===== src/rtl/tdc_avg.sv =====
// Windowed averager for TDC samples: collects 2^LOG2N samples, then forms the
// rounded mean together with the window minimum and maximum, and presents the
// result through a hold-until-consumed output stage with a sticky overrun flag.
module tdc_avg #(
    parameter int LOG2N = 4
) (
    input  logic        clk,
    input  logic        rst,
    input  logic        dval,
    input  logic [19:0] in_data,
    input  logic        clr,
    input  logic        rdy,
    output logic [19:0] out_data,
    output logic [19:0] out_min,
    output logic [19:0] out_max,
    output logic        o_dval,
    output logic        o_ovr
);

    localparam int AW = 20 + LOG2N;
    localparam int CW = LOG2N + 1;
    localparam logic [CW-1:0] CNT_LAST = CW'((1 << LOG2N) - 1);
    localparam logic [AW-1:0] HALF     = AW'(1 << (LOG2N - 1));

    typedef enum logic {
        ACC,
        FIN
    } state_t;

    state_t        state_q, state_d;
    logic          dval_q;
    logic [AW-1:0] acc_q, acc_d;
    logic [CW-1:0] cnt_q, cnt_d;
    logic [19:0]   min_q, min_d;
    logic [19:0]   max_q, max_d;
    logic          res_vld_q, res_vld_d;
    logic [19:0]   res_data_q, res_data_d;
    logic [19:0]   res_min_q, res_min_d;
    logic [19:0]   res_max_q, res_max_d;
    logic [19:0]   out_data_q, out_data_d;
    logic [19:0]   out_min_q, out_min_d;
    logic [19:0]   out_max_q, out_max_d;
    logic          o_dval_q, o_dval_d;
    logic          o_ovr_q, o_ovr_d;

    logic          sample;
    logic [AW-1:0] in_ext;
    logic [AW-1:0] acc_rnd;

    assign sample  = dval & ~dval_q;
    assign in_ext  = {{LOG2N{1'b0}}, in_data};
    assign acc_rnd = acc_q + HALF;

    // Window accumulation, FSM sequencing, result staging and output stage.
    always_comb begin
        state_d    = state_q;
        acc_d      = acc_q;
        cnt_d      = cnt_q;
        min_d      = min_q;
        max_d      = max_q;
        res_vld_d  = 1'b0;
        res_data_d = res_data_q;
        res_min_d  = res_min_q;
        res_max_d  = res_max_q;
        out_data_d = out_data_q;
        out_min_d  = out_min_q;
        out_max_d  = out_max_q;
        o_dval_d   = o_dval_q;
        o_ovr_d    = o_ovr_q;

        if (clr) begin
            state_d = ACC;
            acc_d   = '0;
            cnt_d   = '0;
            min_d   = '0;
            max_d   = '0;
        end else begin
            case (state_q)
                ACC: begin
                    if (sample) begin
                        acc_d = acc_q + in_ext;
                        cnt_d = cnt_q + CW'(1);
                        if (cnt_q == '0) begin
                            min_d = in_data;
                            max_d = in_data;
                        end else begin
                            if (in_data < min_q) min_d = in_data;
                            if (in_data > max_q) max_d = in_data;
                        end
                        if (cnt_q == CNT_LAST) state_d = FIN;
                    end
                end
                FIN: begin
                    state_d    = ACC;
                    res_vld_d  = 1'b1;
                    res_data_d = acc_rnd[AW-1:LOG2N];
                    res_min_d  = min_q;
                    res_max_d  = max_q;
                    if (sample) begin
                        acc_d = in_ext;
                        cnt_d = CW'(1);
                        min_d = in_data;
                        max_d = in_data;
                    end else begin
                        acc_d = '0;
                        cnt_d = '0;
                        min_d = '0;
                        max_d = '0;
                    end
                end
                default: state_d = ACC;
            endcase
        end

        if (res_vld_q) begin
            if (!o_dval_q || rdy) begin
                out_data_d = res_data_q;
                out_min_d  = res_min_q;
                out_max_d  = res_max_q;
                o_dval_d   = 1'b1;
            end else begin
                o_ovr_d = 1'b1;
            end
        end else if (o_dval_q && rdy) begin
            o_dval_d = 1'b0;
        end

        if (clr) o_ovr_d = 1'b0;
    end

    // State registers; dval_q resets high so a strobe held high out of reset is not a sample.
    always_ff @(posedge clk) begin
        if (rst) begin
            state_q    <= ACC;
            dval_q     <= 1'b1;
            acc_q      <= '0;
            cnt_q      <= '0;
            min_q      <= '0;
            max_q      <= '0;
            res_vld_q  <= 1'b0;
            res_data_q <= '0;
            res_min_q  <= '0;
            res_max_q  <= '0;
            out_data_q <= '0;
            out_min_q  <= '0;
            out_max_q  <= '0;
            o_dval_q   <= 1'b0;
            o_ovr_q    <= 1'b0;
        end else begin
            state_q    <= state_d;
            dval_q     <= dval;
            acc_q      <= acc_d;
            cnt_q      <= cnt_d;
            min_q      <= min_d;
            max_q      <= max_d;
            res_vld_q  <= res_vld_d;
            res_data_q <= res_data_d;
            res_min_q  <= res_min_d;
            res_max_q  <= res_max_d;
            out_data_q <= out_data_d;
            out_min_q  <= out_min_d;
            out_max_q  <= out_max_d;
            o_dval_q   <= o_dval_d;
            o_ovr_q    <= o_ovr_d;
        end
    end

    assign out_data = out_data_q;
    assign out_min  = out_min_q;
    assign out_max  = out_max_q;
    assign o_dval   = o_dval_q;
    assign o_ovr    = o_ovr_q;

endmodule

===== config.mk =====
export PLATFORM = ihp-sg13g2
export DESIGN_NAME = tdc_avg
export DESIGN_NICKNAME = d
export VERILOG_FILES = /design/src/rtl/tdc_avg.sv
export SDC_FILE = /design/constraint.sdc
export NUM_CORES = 1
export LEC_CHECK = 0
export BUFFER_PORTS_ARGS = -buffer_cell sg13g2_buf_2
export CAP_MARGIN = 5
export CORE_ASPECT_RATIO = 0.75
export CORE_MARGIN = 20
export CORE_UTILIZATION = 40
export CTS_CLUSTER_DIAMETER = 30
export DETAILED_ROUTE_END_ITERATION = 12
export SKIP_CTS_REPAIR_TIMING = 1
export SYNTH_ARGS = -nofsm -noshare
export SYNTH_HDL_FRONTEND = slang
export SYNTH_SLANG_ARGS = --single-unit

===== constraint.sdc =====
create_clock -name clk -period 4.9 [get_ports clk]
set_input_delay 0.49 -clock clk [delete_from_list [all_inputs] [get_ports clk]]
set_output_delay 0.49 -clock clk [all_outputs]
set_load 0.02 [all_outputs]

-- Word-level counts from Yosys, hierarchy flattened
Index checks and enable logic that the tools add are counted.
Widths: inputs -> output; s select.
- register bits after elaboration: 194
- input bits: 25
- output and inout bits: 62
- word-level logic and storage cells: 64
- $add $sub $neg: 3
- magnitude comparators: 2
- equal/unequal tests: 5
- muxes and demuxes: 22
- bitwise gates (word level): 5
- reductions and logical operators: 12
- operators by type and width (cell ; number):
    $mux 20 ; 8
    $pmux 20 s2 ; 2
    $pmux 24 s2 ; 1
    $add 24x20->24 ; 1
    $add 24x4->24 const B ; 1
    $mux 24 ; 1
    $gt 20x20->1 ; 1
    $lt 20x20->1 ; 1
    $reduce_and 2->1 ; 6
    $pmux 5 s2 ; 1
    $mux 1 ; 7
    $ne 3x3->1 const B ; 2
    $add 5x1->5 const B ; 1
    $eq 5x4->1 const B ; 1
    $logic_not 5->1 ; 1
    $mux 5 ; 1
    $not 1->1 ; 4
    $ne 2x1->1 const B ; 1
    $ne 2x2->1 const B ; 1
    $pmux 1 s2 ; 1
    $reduce_bool 2->1 ; 1
    $reduce_or 2->1 ; 1
    $and 1x1->1 ; 1
    $logic_and 1x1->1 ; 1
    2 further kinds ; 2

-- Logic depth before layout (Yosys ltp)
Gate-level depths: netlist (run 1).
- word-level depth: 5
- depth in mapped cells: 15
- depth with buffers taken out: 10

-- Worst setup path after synthesis (run 1)
Ideal clock, no wire load.
- kind: input-to-reg
- start point: in in_data[0]
- end point: reg acc_q[23]
- library setup time: 122 ps
- data arrival time: 2220 ps
- required time: 4778 ps
- slack: 2559 ps
- cell stages on the path: 14
- buffers on the path: 4
- path through: buf_8 nand2_2 o21ai_1 nand4_1 and3_1 buf_4 a221oi_1 buf_8 a221oi_1 buf_4 o21ai_1 nand4_1 a21oi_2 mux2_1
- longest elaborated chain between the ends: 3
- ends and longest elaborated chain (what ; line ; text):
    start: declaration ; 10 ; input logic [19:0] in_data,
    $add 24x20->24 ; 81 ; acc_d = acc_q + in_ext;
    $mux 24 ; 80 ; if (sample) begin
    $pmux 24 s2 ; 78 ; case (state_q)
    end signal: assignment ; 136 ; acc_q <= '0;
    end signal: assignment ; 152 ; acc_q <= acc_d;
    end: declaration ; 32 ; logic [AW-1:0] acc_q, acc_d;
No other way between the ends. The select of a mux whose other input is x is not followed.
A chain may end at the register's enable or synchronous reset.

-- Worst setup path in the final report (run 1)
- start point: in in_data[5]
- end point: reg max_q[0]
- longest elaborated chain between the ends: 3
- ends and longest elaborated chain (what ; line ; text):
    $gt 20x20->1 ; 88 ; if (in_data > max_q) max_d = in_data;
    $ne 3x3->1 (no source line) ; - ;
    $reduce_and 2->1 (no source line) ; - ;
    end signal: assignment ; 155 ; max_q <= max_d;
    end: declaration ; 35 ; logic [19:0] max_q, max_d;
No other way between the ends.

==> results of run 1 <==
-- routing by layer --
layer / routed length, um / part of all wire, % / vias to the layer above
Metal1: - / - / 5297
Metal5: 22 / 0.051 / -
Metal2: 20680 / 48 / 4458
Metal4: 1115 / 2.6 / 6
Metal3: 21330 / 49 / 208
-- layout make-up --
class / count / area, um^2 / share of cell area [%]
tie cells: 194 / 1408 / 5.927
inverters: 57 / 312.1 / 1.314
multi-input cells: 1022 / 9350 / 39.36
clock buffers: 49 / 1504 / 6.332
repair buffers: 208 / 1666 / 7.012
flip-flops and latches: 194 / 9504 / 40.01
clock inverters: 2 / 10.89 / 0.04583
-- flip-flops by register name, indices dropped and copies added (netlist names) --
register / flops
acc_q: 24
cnt_q: 5
dval_q: 1
max_q: 20
min_q: 20
o_dval: 1
o_ovr: 1
out_data: 20
out_max: 20
out_min: 20
res_data_q: 20
res_max_q: 20
res_min_q: 20
res_vld_q: 1
state_q: 1
-- Yosys cell counts, drive strengths merged --
| cell | count | area [um^2] |
|---|---|---|
| nor2 | 105 | 765.7 |
| a221oi | 17 | 246.8 |
| o21ai | 86 | 780.2 |
| nor4 | 9 | 97.98 |
| dfrbpq | 194 | 9504 |
| inv | 57 | 312.1 |
| a21oi | 165 | 1508 |
| xnor2 | 30 | 435.5 |
| nor2b | 18 | 163.3 |
| or3 | 4 | 52.62 |
| nand4 | 26 | 283.0 |
| and4 | 6 | 92.53 |
| tiehi | 1 | 7.258 |
| nand3 | 45 | 408.2 |
| and3 | 7 | 88.91 |
| or4 | 5 | 74.39 |
| mux2 | 8 | 145.2 |
| xor2 | 14 | 203.2 |
| and2 | 19 | 172.4 |
| nand2 | 303 | 2203 |
| buf | 133 | 1227 |
| a22oi | 22 | 238.7 |
| a21o | 34 | 431.8 |
| nand3b | 12 | 152.4 |
| nand2b | 20 | 181.4 |
| or2 | 33 | 308.4 |
| nor3 | 34 | 315.7 |
-- power by group through the flow --
| stage | Combinational [uW] | Clock [uW] | Sequential (uW) |
|---|---|---|---|
| 6_report | 158 | 1480 | 2170 |
| 4_1_cts | 153 | 1500 | 2170 |
| 3_5_place_dp | 152 | 0 | 2190 |
| 2_1_floorplan | 119 | 0 | 2180 |
| 3_3_place_gp | 150 | 0 | 2190 |
| 5_1_grt | 176 | 1560 | 2170 |
-- final timing paths --
path	start	end	slack, ns	cells after the start
worst max-delay path	in_data[5]	max_q[0]$_SDFFE_PP0P_	2.42	15
worst min register to register	cnt_q[4]$_SDFFE_PP0P_	state_q$_SDFF_PP0_	0.28	1
worst max register to register	acc_q[6]$_SDFFE_PP0P_	acc_q[23]$_SDFFE_PP0P_	2.52	12
worst min-delay path	cnt_q[4]$_SDFFE_PP0P_	state_q$_SDFF_PP0_	0.28	1
-- cell families after synthesis --
family,after synthesis
other,1
AO/OA/AOI/OAI,324
XOR/XNOR,44
AND/OR/NAND/NOR,646
buffers and inverters,190
flip-flops,194
multiplexers,8
-- per-stage QoR --
stage               power (uW)  hold WS, ns  std cells
floorplan                 2300       0.2619       1600
global placement          2336       0.2739       1675
detailed placement        2338       0.2826       1675
CTS                       3814       0.2797       1726
global route              3905       0.3003       1726
finish                    3800       0.2835       1726
-- critical path, cell delays in order --
cell and delay (ns):
buf_2 0.06, buf_1 0.16, buf_1 0.19, xor2_1 0.09
or4_1 0.17, nor4_1 0.18, a221oi_1 0.12, o21ai_1 0.07
a221oi_1 0.09, o21ai_1 0.31, buf_1 0.23, buf_1 0.16
buf_1 0.17, mux2_1 0.19, nor2_1 0.05
==> impl_metrics.py, run 1 <==
metrics = {
    "power": {
        "combPwrFrac_pct": 4.1,
        "power_frac_seq_pct": 57.0,
        "clockPowerShare_pct": 38.8,
        "switchingPower_uw": 622.8,
        "p_int_uw": 3175,
        "swShare_pct": 16.39,
        "vdd.ir_drop.worst_mv": 3.151,
        "pwr_density_cell_mw_per_mm2": 160.0,
        "p_leak_uw": 1.740,
    },
    "synthesis": {
        "synth_xor_xnor_area_share_pct": 3.131,
        "synth_comb_area_leader": "simple AND/OR/NAND/NOR gates",
        "ys_seq_area_share_pct": 46.59,
        "muxShareOfSynthArea_pct": 0.7116,
        "syn_avg_cell_area_um2": 14.50,
        "ys_seq_elements": 194,
        "syn_inst": 1407,
        "yosysUniqueCellTypes": 39,
        "synthesis.area_mm2": 0.02040,
        "synth_warnings": 1,
        "synth-simple-area-share_pct": 26.28,
        "synth_compound_area_share_pct": 15.71,
    },
    "sta": {
        "relSlewSlack_pct": 79.73,
        "fin_ws_ns": 2.424,
        "fin_crit_ns": 2.476,
        "slew_viol_final": 0,
        "hold_viol": 0,
        "drv_fanout": 1,
        "fin_crit_sh_pct": 50.54,
        "worst_slew_pin_slew_ns": 0.5084,
        "max_freq_mhz": 403.8,
        "clock_skew_ns": 0.007930,
        "setup_violations": 0,
        "rsz0062_at_grt": "no",
        "fin_setup_tns_ns": 0,
    },
    "grt": {
        "use_metal3_pct": 14.61,
        "grt_pass1_vias": 10432,
        "grt_use_metal2_pct": 17.80,
        "overflow": 0,
        "grt_first_pass_wirelength_mm": 67.88,
        "grt_start_max_net_pins": 17,
        "grt_use_total_pct": 8.069,
        "antenna_found_initial": 0,
        "grt-busiest-layer": "Metal2",
        "use_metal4_pct": 0.1467,
    },
    "placement": {
        "postPlaceCellArea_mm2": 0.02224,
        "portBuffers": 86,
        "dp_hpwl_mm": 34.25,
        "gp_congestion": 0.4825,
        "place_ws_ns": 2.089,
    },
    "outcome": {
        "status": "complete, but fails checks",
        "failed_checks": "max-fanout violations",
    },
    "drt": {
        "wl_per_cell_um": 25.00,
        "viasPerCell": 5.776,
        "drtIter0Drc": 438,
        "first_pass_iters": 4,
        "routed_wl_mm": 43.15,
        "drcViolationCount": 0,
        "dr_total_vias": 9969,
        "final_antenna_net_count": 0,
    },
    "layout": {
        "final_util_pct": 47.36,
        "final_cell_mix": "nand2_1 (302), dfrbpq_1 (194), tiehi (194)",
        "areaGrowthSynthToFinish_pct": 16.45,
        "fill_cells": 3040,
        "drive_gt1_share_pct": 8.749,
        "fin_area_mm2": 0.02375,
        "final_common_cell": "nand2_1",
        "antenna_cells": 0,
        "num-nets-final": 1751,
    },
    "clocking": {
        "clock_sinks": 194,
        "ctsHtreeMaxLevel": 5,
        "cts_made_buffers": 49,
        "cts-root-buf": "buf_8",
        "path_clk_slew_ns": 0.03,
        "cts_buffer_depth": 3,
        "tritoncts": "built",
        "worst_skew_pair.late_latency_ns": 0.38,
    },
    "floorplanning": {
        "die_area_mm2": 0.07085,
        "core_mm2": 0.05015,
        "die_height_um": 235.6,
        "taps": 0,
        "pin_count": 87,
        "start_util_pct": 40.67,
        "die_w_um": 300.8,
        "fp-row-count": 51,
    },
    "worst_setup_path": {
        "arrival_ns": 2.73,
        "critPathKind": "in2reg",
        "crit_fanout": 8,
        "critPathLaunchType": "input pin",
        "cp.required_ns": 5.16,
        "crit_path_end_kind": "register",
    },
    "flow_run": {
        "max_cap_violations": 0,
    },
    "hold_path": {
        "hold_path_class": "reg2reg",
    },
}
No activity file was read; power rests on OpenSTA's default activity.
==> inputs of run 2 (changes only) <==
==> constraint.sdc (replaced) <==
create_clock -name clk -period 2.35 [get_ports clk]
set_input_delay 0.235 -clock clk [delete_from_list [all_inputs] [get_ports clk]]
set_output_delay 0.235 -clock clk [all_outputs]
set_load 0.02 [all_outputs]
==> impl_metrics.py, run 2 (synthesis results as in run 1) <==
metrics = {
    "outcome": {
        "status": "complete, but fails checks",
        "failed_checks": "max-fanout violations",
    },
    "placement": {
        "gp_congestion": 0.4917,
        "dp_hpwl_mm": 34.49,
        "portBuffers": 86,
        "place_ws_ns": 0.09518,
    },
    "clocking": {
        "clock_sinks": 194,
        "cts-root-buf": "buf_8",
        "worst_skew_pair.late_latency_ns": 0.38,
        "tritoncts": "built",
        "cts_made_buffers": 49,
        "ctsHtreeMaxLevel": 5,
        "path_clk_slew_ns": 0.03,
        "cts_buffer_depth": 3,
    },
    "floorplanning": {
        "pin_count": 87,
        "core_mm2": 0.05015,
        "taps": 0,
        "die_w_um": 300.8,
        "start_util_pct": 40.67,
        "fp-row-count": 51,
        "die_area_mm2": 0.07085,
        "die_height_um": 235.6,
    },
    "worst_setup_path": {
        "critPathLaunchType": "register",
        "crit_fanout": 8,
        "arrival_ns": 2.42,
        "critPathKind": "reg2reg",
        "cp.required_ns": 2.61,
        "crit_path_end_kind": "register",
    },
    "hold_path": {
        "hold_path_class": "in2reg",
    },
    "layout": {
        "largest_register_ffs": 24,
        "multiInputGateArea_mm2": 0.009350,
        "fill_cells": 2998,
        "num-nets-final": 1782,
        "final_util_pct": 47.89,
        "seqCellArea_mm2": 0.009504,
        "final_cell_mix": "nand2_1 (302), dfrbpq_1 (194), tiehi (194)",
        "final_common_cell": "nand2_1",
        "regMostFlops": "acc_q",
        "areaGrowthSynthToFinish_pct": 17.74,
        "antenna_cells": 0,
        "drive_gt1_share_pct": 8.879,
    },
    "sta": {
        "slew_viol_final": 0,
        "max_freq_mhz": 463.1,
        "hold_viol": 0,
        "fin_setup_tns_ns": 0,
        "fin_crit_ns": 2.160,
        "worst_slew_pin_slew_ns": 0.5280,
        "setup_violations": 0,
        "drv_fanout": 1,
        "fin_crit_sh_pct": 91.89,
        "whs_ns": 0.09698,
        "fin_ws_ns": 0.1905,
        "rsz0062_at_grt": "no",
        "clock_skew_ns": 0.01380,
        "relSlewSlack_pct": 78.94,
    },
    "power": {
        "clockPowerShare_pct": 38.8,
        "switchingPower_uw": 1306,
        "pwr_density_cell_mw_per_mm2": 330.3,
        "swShare_pct": 16.46,
        "combPwrFrac_pct": 4.2,
        "p_leak_uw": 1.736,
        "vdd.ir_drop.worst_mv": 18.34,
        "power_frac_seq_pct": 56.9,
        "p_int_uw": 6626,
    },
    "grt": {
        "grt_use_total_pct": 8.063,
        "overflow": 0,
        "grt_first_pass_wirelength_mm": 67.66,
        "antenna_found_initial": 0,
        "grt_pass1_vias": 10367,
        "grt_start_max_net_pins": 17,
    },
    "drt": {
        "final_antenna_net_count": 0,
        "first_pass_iters": 5,
        "viasPerCell": 5.802,
        "drcViolationCount": 0,
        "wl_per_cell_um": 24.74,
        "routed_wl_mm": 43.47,
        "dr_total_vias": 10194,
        "drtIter0Drc": 474,
    },
    "flow_run": {
        "max_cap_violations": 0,
    },
}
## run 2: stage by stage
stage / instances / instance area, um^2 / power (uW)
6_report: 1757 / 24020 / 7934
5_1_grt: 1757 / 24020 / 8164
4_1_cts: 1757 / 24020 / 7970
3_5_place_dp: 1706 / 22500 / 4881
3_3_place_gp: 1706 / 22500 / 4876
2_1_floorplan: 1600 / 21800 / 4795
## run 2: metal layers
metal / track usage, % / wire [um] / vias up / part of all wire [%]
Metal5: 0 / 25 / - / 0.058
Metal4: 0.05501 / 1032 / 6 / 2.4
Metal3: 14.57 / 21230 / 186 / 49
Metal2: 17.93 / 21180 / 4655 / 49
Metal1: - / - / 5347 / -
## run 2: cell type report
type	instances	area share, %
flip-flops and latches	194	39.57
tie cells	194	5.862
clock inverters	2	0.04533
clock buffers	49	6.263
multi-input cells	1022	38.93
repair buffers	239	8.031
inverters	57	1.299
## run 2: power by group through the flow
stage / Combinational, uW / Sequential, uW / Clock [uW]
floorplan: 249 / 4550 / 0
global placement: 320 / 4560 / 0
detailed placement: 325 / 4560 / 0
CTS: 327 / 4510 / 3130
global route: 375 / 4510 / 3280
finish: 337 / 4520 / 3080
## run 2: worst paths after layout
kind	from	cells after the start	endpoint	slack (ns)
worst min register to register	cnt_q[4]$_SDFFE_PP0P_	1	state_q$_SDFF_PP0_	0.28
worst min-delay path	dval	3	dval_q$_SDFF_PP1_	0.1
worst max-delay path	acc_q[0]$_SDFFE_PP0P_	11	acc_q[23]$_SDFFE_PP0P_	0.19
worst max register to register	acc_q[0]$_SDFFE_PP0P_	11	acc_q[23]$_SDFFE_PP0P_	0.19
## run 2: worst max-delay path, cell delays in order, from the launching register on
cell and delay [ns]:
dfrbpq_1 0.19, nand2_2 0.09, o21ai_1 0.23, nand4_1 0.19
and3_1 0.16, a221oi_1 0.23, buf_2 0.19, a21oi_2 0.08
o21ai_1 0.20, nand4_1 0.19, a21oi_2 0.11, mux2_1 0.17
==> inputs of run 3 (changes only) <==
--- a/config.mk
+++ b/config.mk
@@ -7,11 +7,14 @@
 export LEC_CHECK = 0
 export BUFFER_PORTS_ARGS = -buffer_cell sg13g2_buf_2
 export CAP_MARGIN = 5
+export CELL_PAD_IN_SITES_DETAIL_PLACEMENT = 0
+export CELL_PAD_IN_SITES_GLOBAL_PLACEMENT = 1
 export CORE_ASPECT_RATIO = 0.75
 export CORE_MARGIN = 20
-export CORE_UTILIZATION = 40
+export CORE_UTILIZATION = 30
 export CTS_CLUSTER_DIAMETER = 30
 export DETAILED_ROUTE_END_ITERATION = 12
+export PLACE_DENSITY_LB_ADDON = 0.1
 export SKIP_CTS_REPAIR_TIMING = 1
 export SYNTH_ARGS = -nofsm -noshare
 export SYNTH_HDL_FRONTEND = slang
==> impl_metrics.py, run 3 (synthesis results as in run 1) <==
metrics = {
    "outcome": {
        "status": "complete, but fails checks",
        "failed_checks": "max-fanout violations",
    },
    "clocking": {
        "ctsHtreeMaxLevel": 5,
        "path_clk_slew_ns": 0.02,
        "worst_skew_pair.late_latency_ns": 0.31,
        "cts_buffer_depth": 3,
        "clock_sinks": 194,
        "cts_made_buffers": 49,
        "cts-root-buf": "buf_16",
        "tritoncts": "built",
    },
    "sta": {
        "fin_crit_sh_pct": 89.87,
        "worst_slew_pin_slew_ns": 0.5430,
        "rsz0062_at_grt": "no",
        "clock_skew_ns": 0.03175,
        "fin_crit_ns": 2.112,
        "slew_viol_final": 0,
        "whs_ns": 0.1784,
        "hold_viol": 0,
        "fin_setup_tns_ns": 0,
        "drv_fanout": 1,
        "max_freq_mhz": 473.5,
        "relSlewSlack_pct": 78.34,
        "fin_ws_ns": 0.2380,
        "setup_violations": 0,
    },
    "worst_setup_path": {
        "cp_slowest_cell": "a221oi_1",
        "crit_fanout": 5,
        "critPathLaunchType": "register",
        "crit_chain": "nor2_1, o21ai_1, buf_1, o21ai_1, and3_1, buf_1, a221oi_1, nor3_2, o21ai_1, nand4_1, a21oi_2, mux2_1",
        "crit_path_end_kind": "register",
        "cpLargestDelayFamily": "compound AO/OA/AOI/OAI gates",
        "arrival_ns": 2.28,
        "cp_common_cell": "o21ai_1",
        "cp_slowest_stage_delay_ns": 0.31,
        "reg2reg_slack_ns": 0.24,
        "cp_num_buf_inv": 2,
        "worstRegToRegCells": 12,
        "cp.depth": 12,
        "critPathKind": "reg2reg",
        "reg2reg_to": "acc_q[23]$_SDFFE_PP0P_",
        "cp.required_ns": 2.52,
        "reg2reg_from": "acc_q[1]$_SDFFE_PP0P_",
    },
    "floorplanning": {
        "taps": 0,
        "fp-row-count": 59,
        "die_height_um": 265.8,
        "die_area_mm2": 0.09067,
        "core_mm2": 0.06701,
        "start_util_pct": 30.44,
        "die_w_um": 341.1,
        "pin_count": 87,
    },
    "power": {
        "pwr_density_cell_mw_per_mm2": 368.6,
        "clockPowerShare_pct": 46.7,
        "swShare_pct": 16.34,
        "combPwrFrac_pct": 3.7,
        "p_int_uw": 7632,
        "switchingPower_uw": 1491,
        "vdd.ir_drop.worst_mv": 25.52,
        "p_leak_uw": 2.733,
        "power_frac_seq_pct": 49.6,
    },
    "hold_path": {
        "min_path_cells": 3,
        "worstHoldStart": "rdy",
        "holdPathEnd": "o_dval$_SDFFE_PP0P_",
        "hold_path_class": "in2reg",
    },
    "placement": {
        "dp_hpwl_mm": 38.36,
        "place_ws_ns": 0.1664,
        "portBuffers": 86,
        "gp_congestion": 0.4827,
    },
    "grt": {
        "grt_use_total_pct": 6.959,
        "grt_start_max_net_pins": 17,
        "grt_first_pass_wirelength_mm": 72.82,
        "grt_pass1_vias": 10517,
        "overflow": 0,
        "antenna_found_initial": 0,
    },
    "drt": {
        "viasPerCell": 5.672,
        "drcViolationCount": 0,
        "dr_total_vias": 9965,
        "drt-metal2-wl_mm": 20.71,
        "route.metal4.wl_um": 609,
        "drtIter0Drc": 293,
        "final_antenna_net_count": 0,
        "wl_metal3_mm": 26.24,
        "first_pass_iters": 4,
        "wl_per_cell_um": 27.07,
        "routed_wl_mm": 47.56,
    },
    "layout": {
        "seqCellArea_mm2": 0.009504,
        "final_cell_mix": "nand2_1 (302), dfrbpq_1 (194), tiehi (194)",
        "multiInputGateArea_mm2": 0.009350,
        "areaGrowthSynthToFinish_pct": 21.37,
        "antenna_cells": 0,
        "fill_cells": 4428,
        "largest_register_ffs": 24,
        "final_common_cell": "nand2_1",
        "regMostFlops": "acc_q",
        "drive_gt1_share_pct": 9.448,
        "num-nets-final": 1782,
    },
    "flow_run": {
        "max_cap_violations": 0,
    },
}
## run 3: cell count changes in the layout (fill, tap and decap cells not counted)
| cell | change |
|---|---|
| buf_8 | -33 |
| buf_4 | +1 |
| buf_16 | +33 |
| buf_2 | +9 |
| buf_1 | -10 |
## run 3: through the flow
stage,std cells,util [%],cell area [um^2],power (uW)
floorplan,1600,-,21800,4795
global placement,1706,33.61,22530,4894
detailed placement,1706,33.61,22530,4891
CTS,1757,36.95,24760,9199
global route,1757,36.95,24760,9402
finish,1757,36.95,24760,9125
## run 3: worst max-delay path by stage
stage	start	to	slack [ns]
after floorplan	in_data[0]	acc_q[23]$_SDFFE_PP0P_	0.26
after global placement	in_data[6]	max_q[5]$_SDFFE_PP0P_	0.14
after detailed placement	in_data[6]	max_q[0]$_SDFFE_PP0P_	0.17
after CTS	acc_q[1]$_SDFFE_PP0P_	acc_q[23]$_SDFFE_PP0P_	0.28
after global routing	acc_q[1]$_SDFFE_PP0P_	acc_q[23]$_SDFFE_PP0P_	0.1
final	acc_q[1]$_SDFFE_PP0P_	acc_q[23]$_SDFFE_PP0P_	0.24
## run 3: final cells by class
type,count,area share (%)
clock buffer,49,8.977
sequential,194,38.38
tie,194,5.687
inverter,57,1.260
timing repair buffer,239,7.885
clock inverter,2,0.04397
multi-input combinational,1022,37.76
## run 3: worst reg2reg max path, stage by stage (launching register included)
cell	delay, ns
dfrbpq_1	0.22
nor2_1	0.08
o21ai_1	0.18
buf_1	0.13
o21ai_1	0.09
and3_1	0.11
buf_1	0.10
a221oi_1	0.31
nor3_2	0.15
o21ai_1	0.19
nand4_1	0.17
a21oi_2	0.11
mux2_1	0.17
## run 3: per-layer routing
metal | track usage, % | vias to the layer above | part of all wire (%)
Metal3 | 13.96 | 118 | 55
Metal4 | 0 | 2 | 1.3
Metal5 | 0 | - | 0.0021
Metal2 | 13.75 | 4462 | 44
Metal1 | - | 5383 | -
## run 3: power groups by stage
stage,clock network [uW],registers [uW],logic (uW)
2_1_floorplan,0,4550,249
3_3_place_gp,0,4560,335
5_1_grt,4490,4530,383
3_5_place_dp,0,4560,333
6_report,4260,4520,336
4_1_cts,4340,4520,335
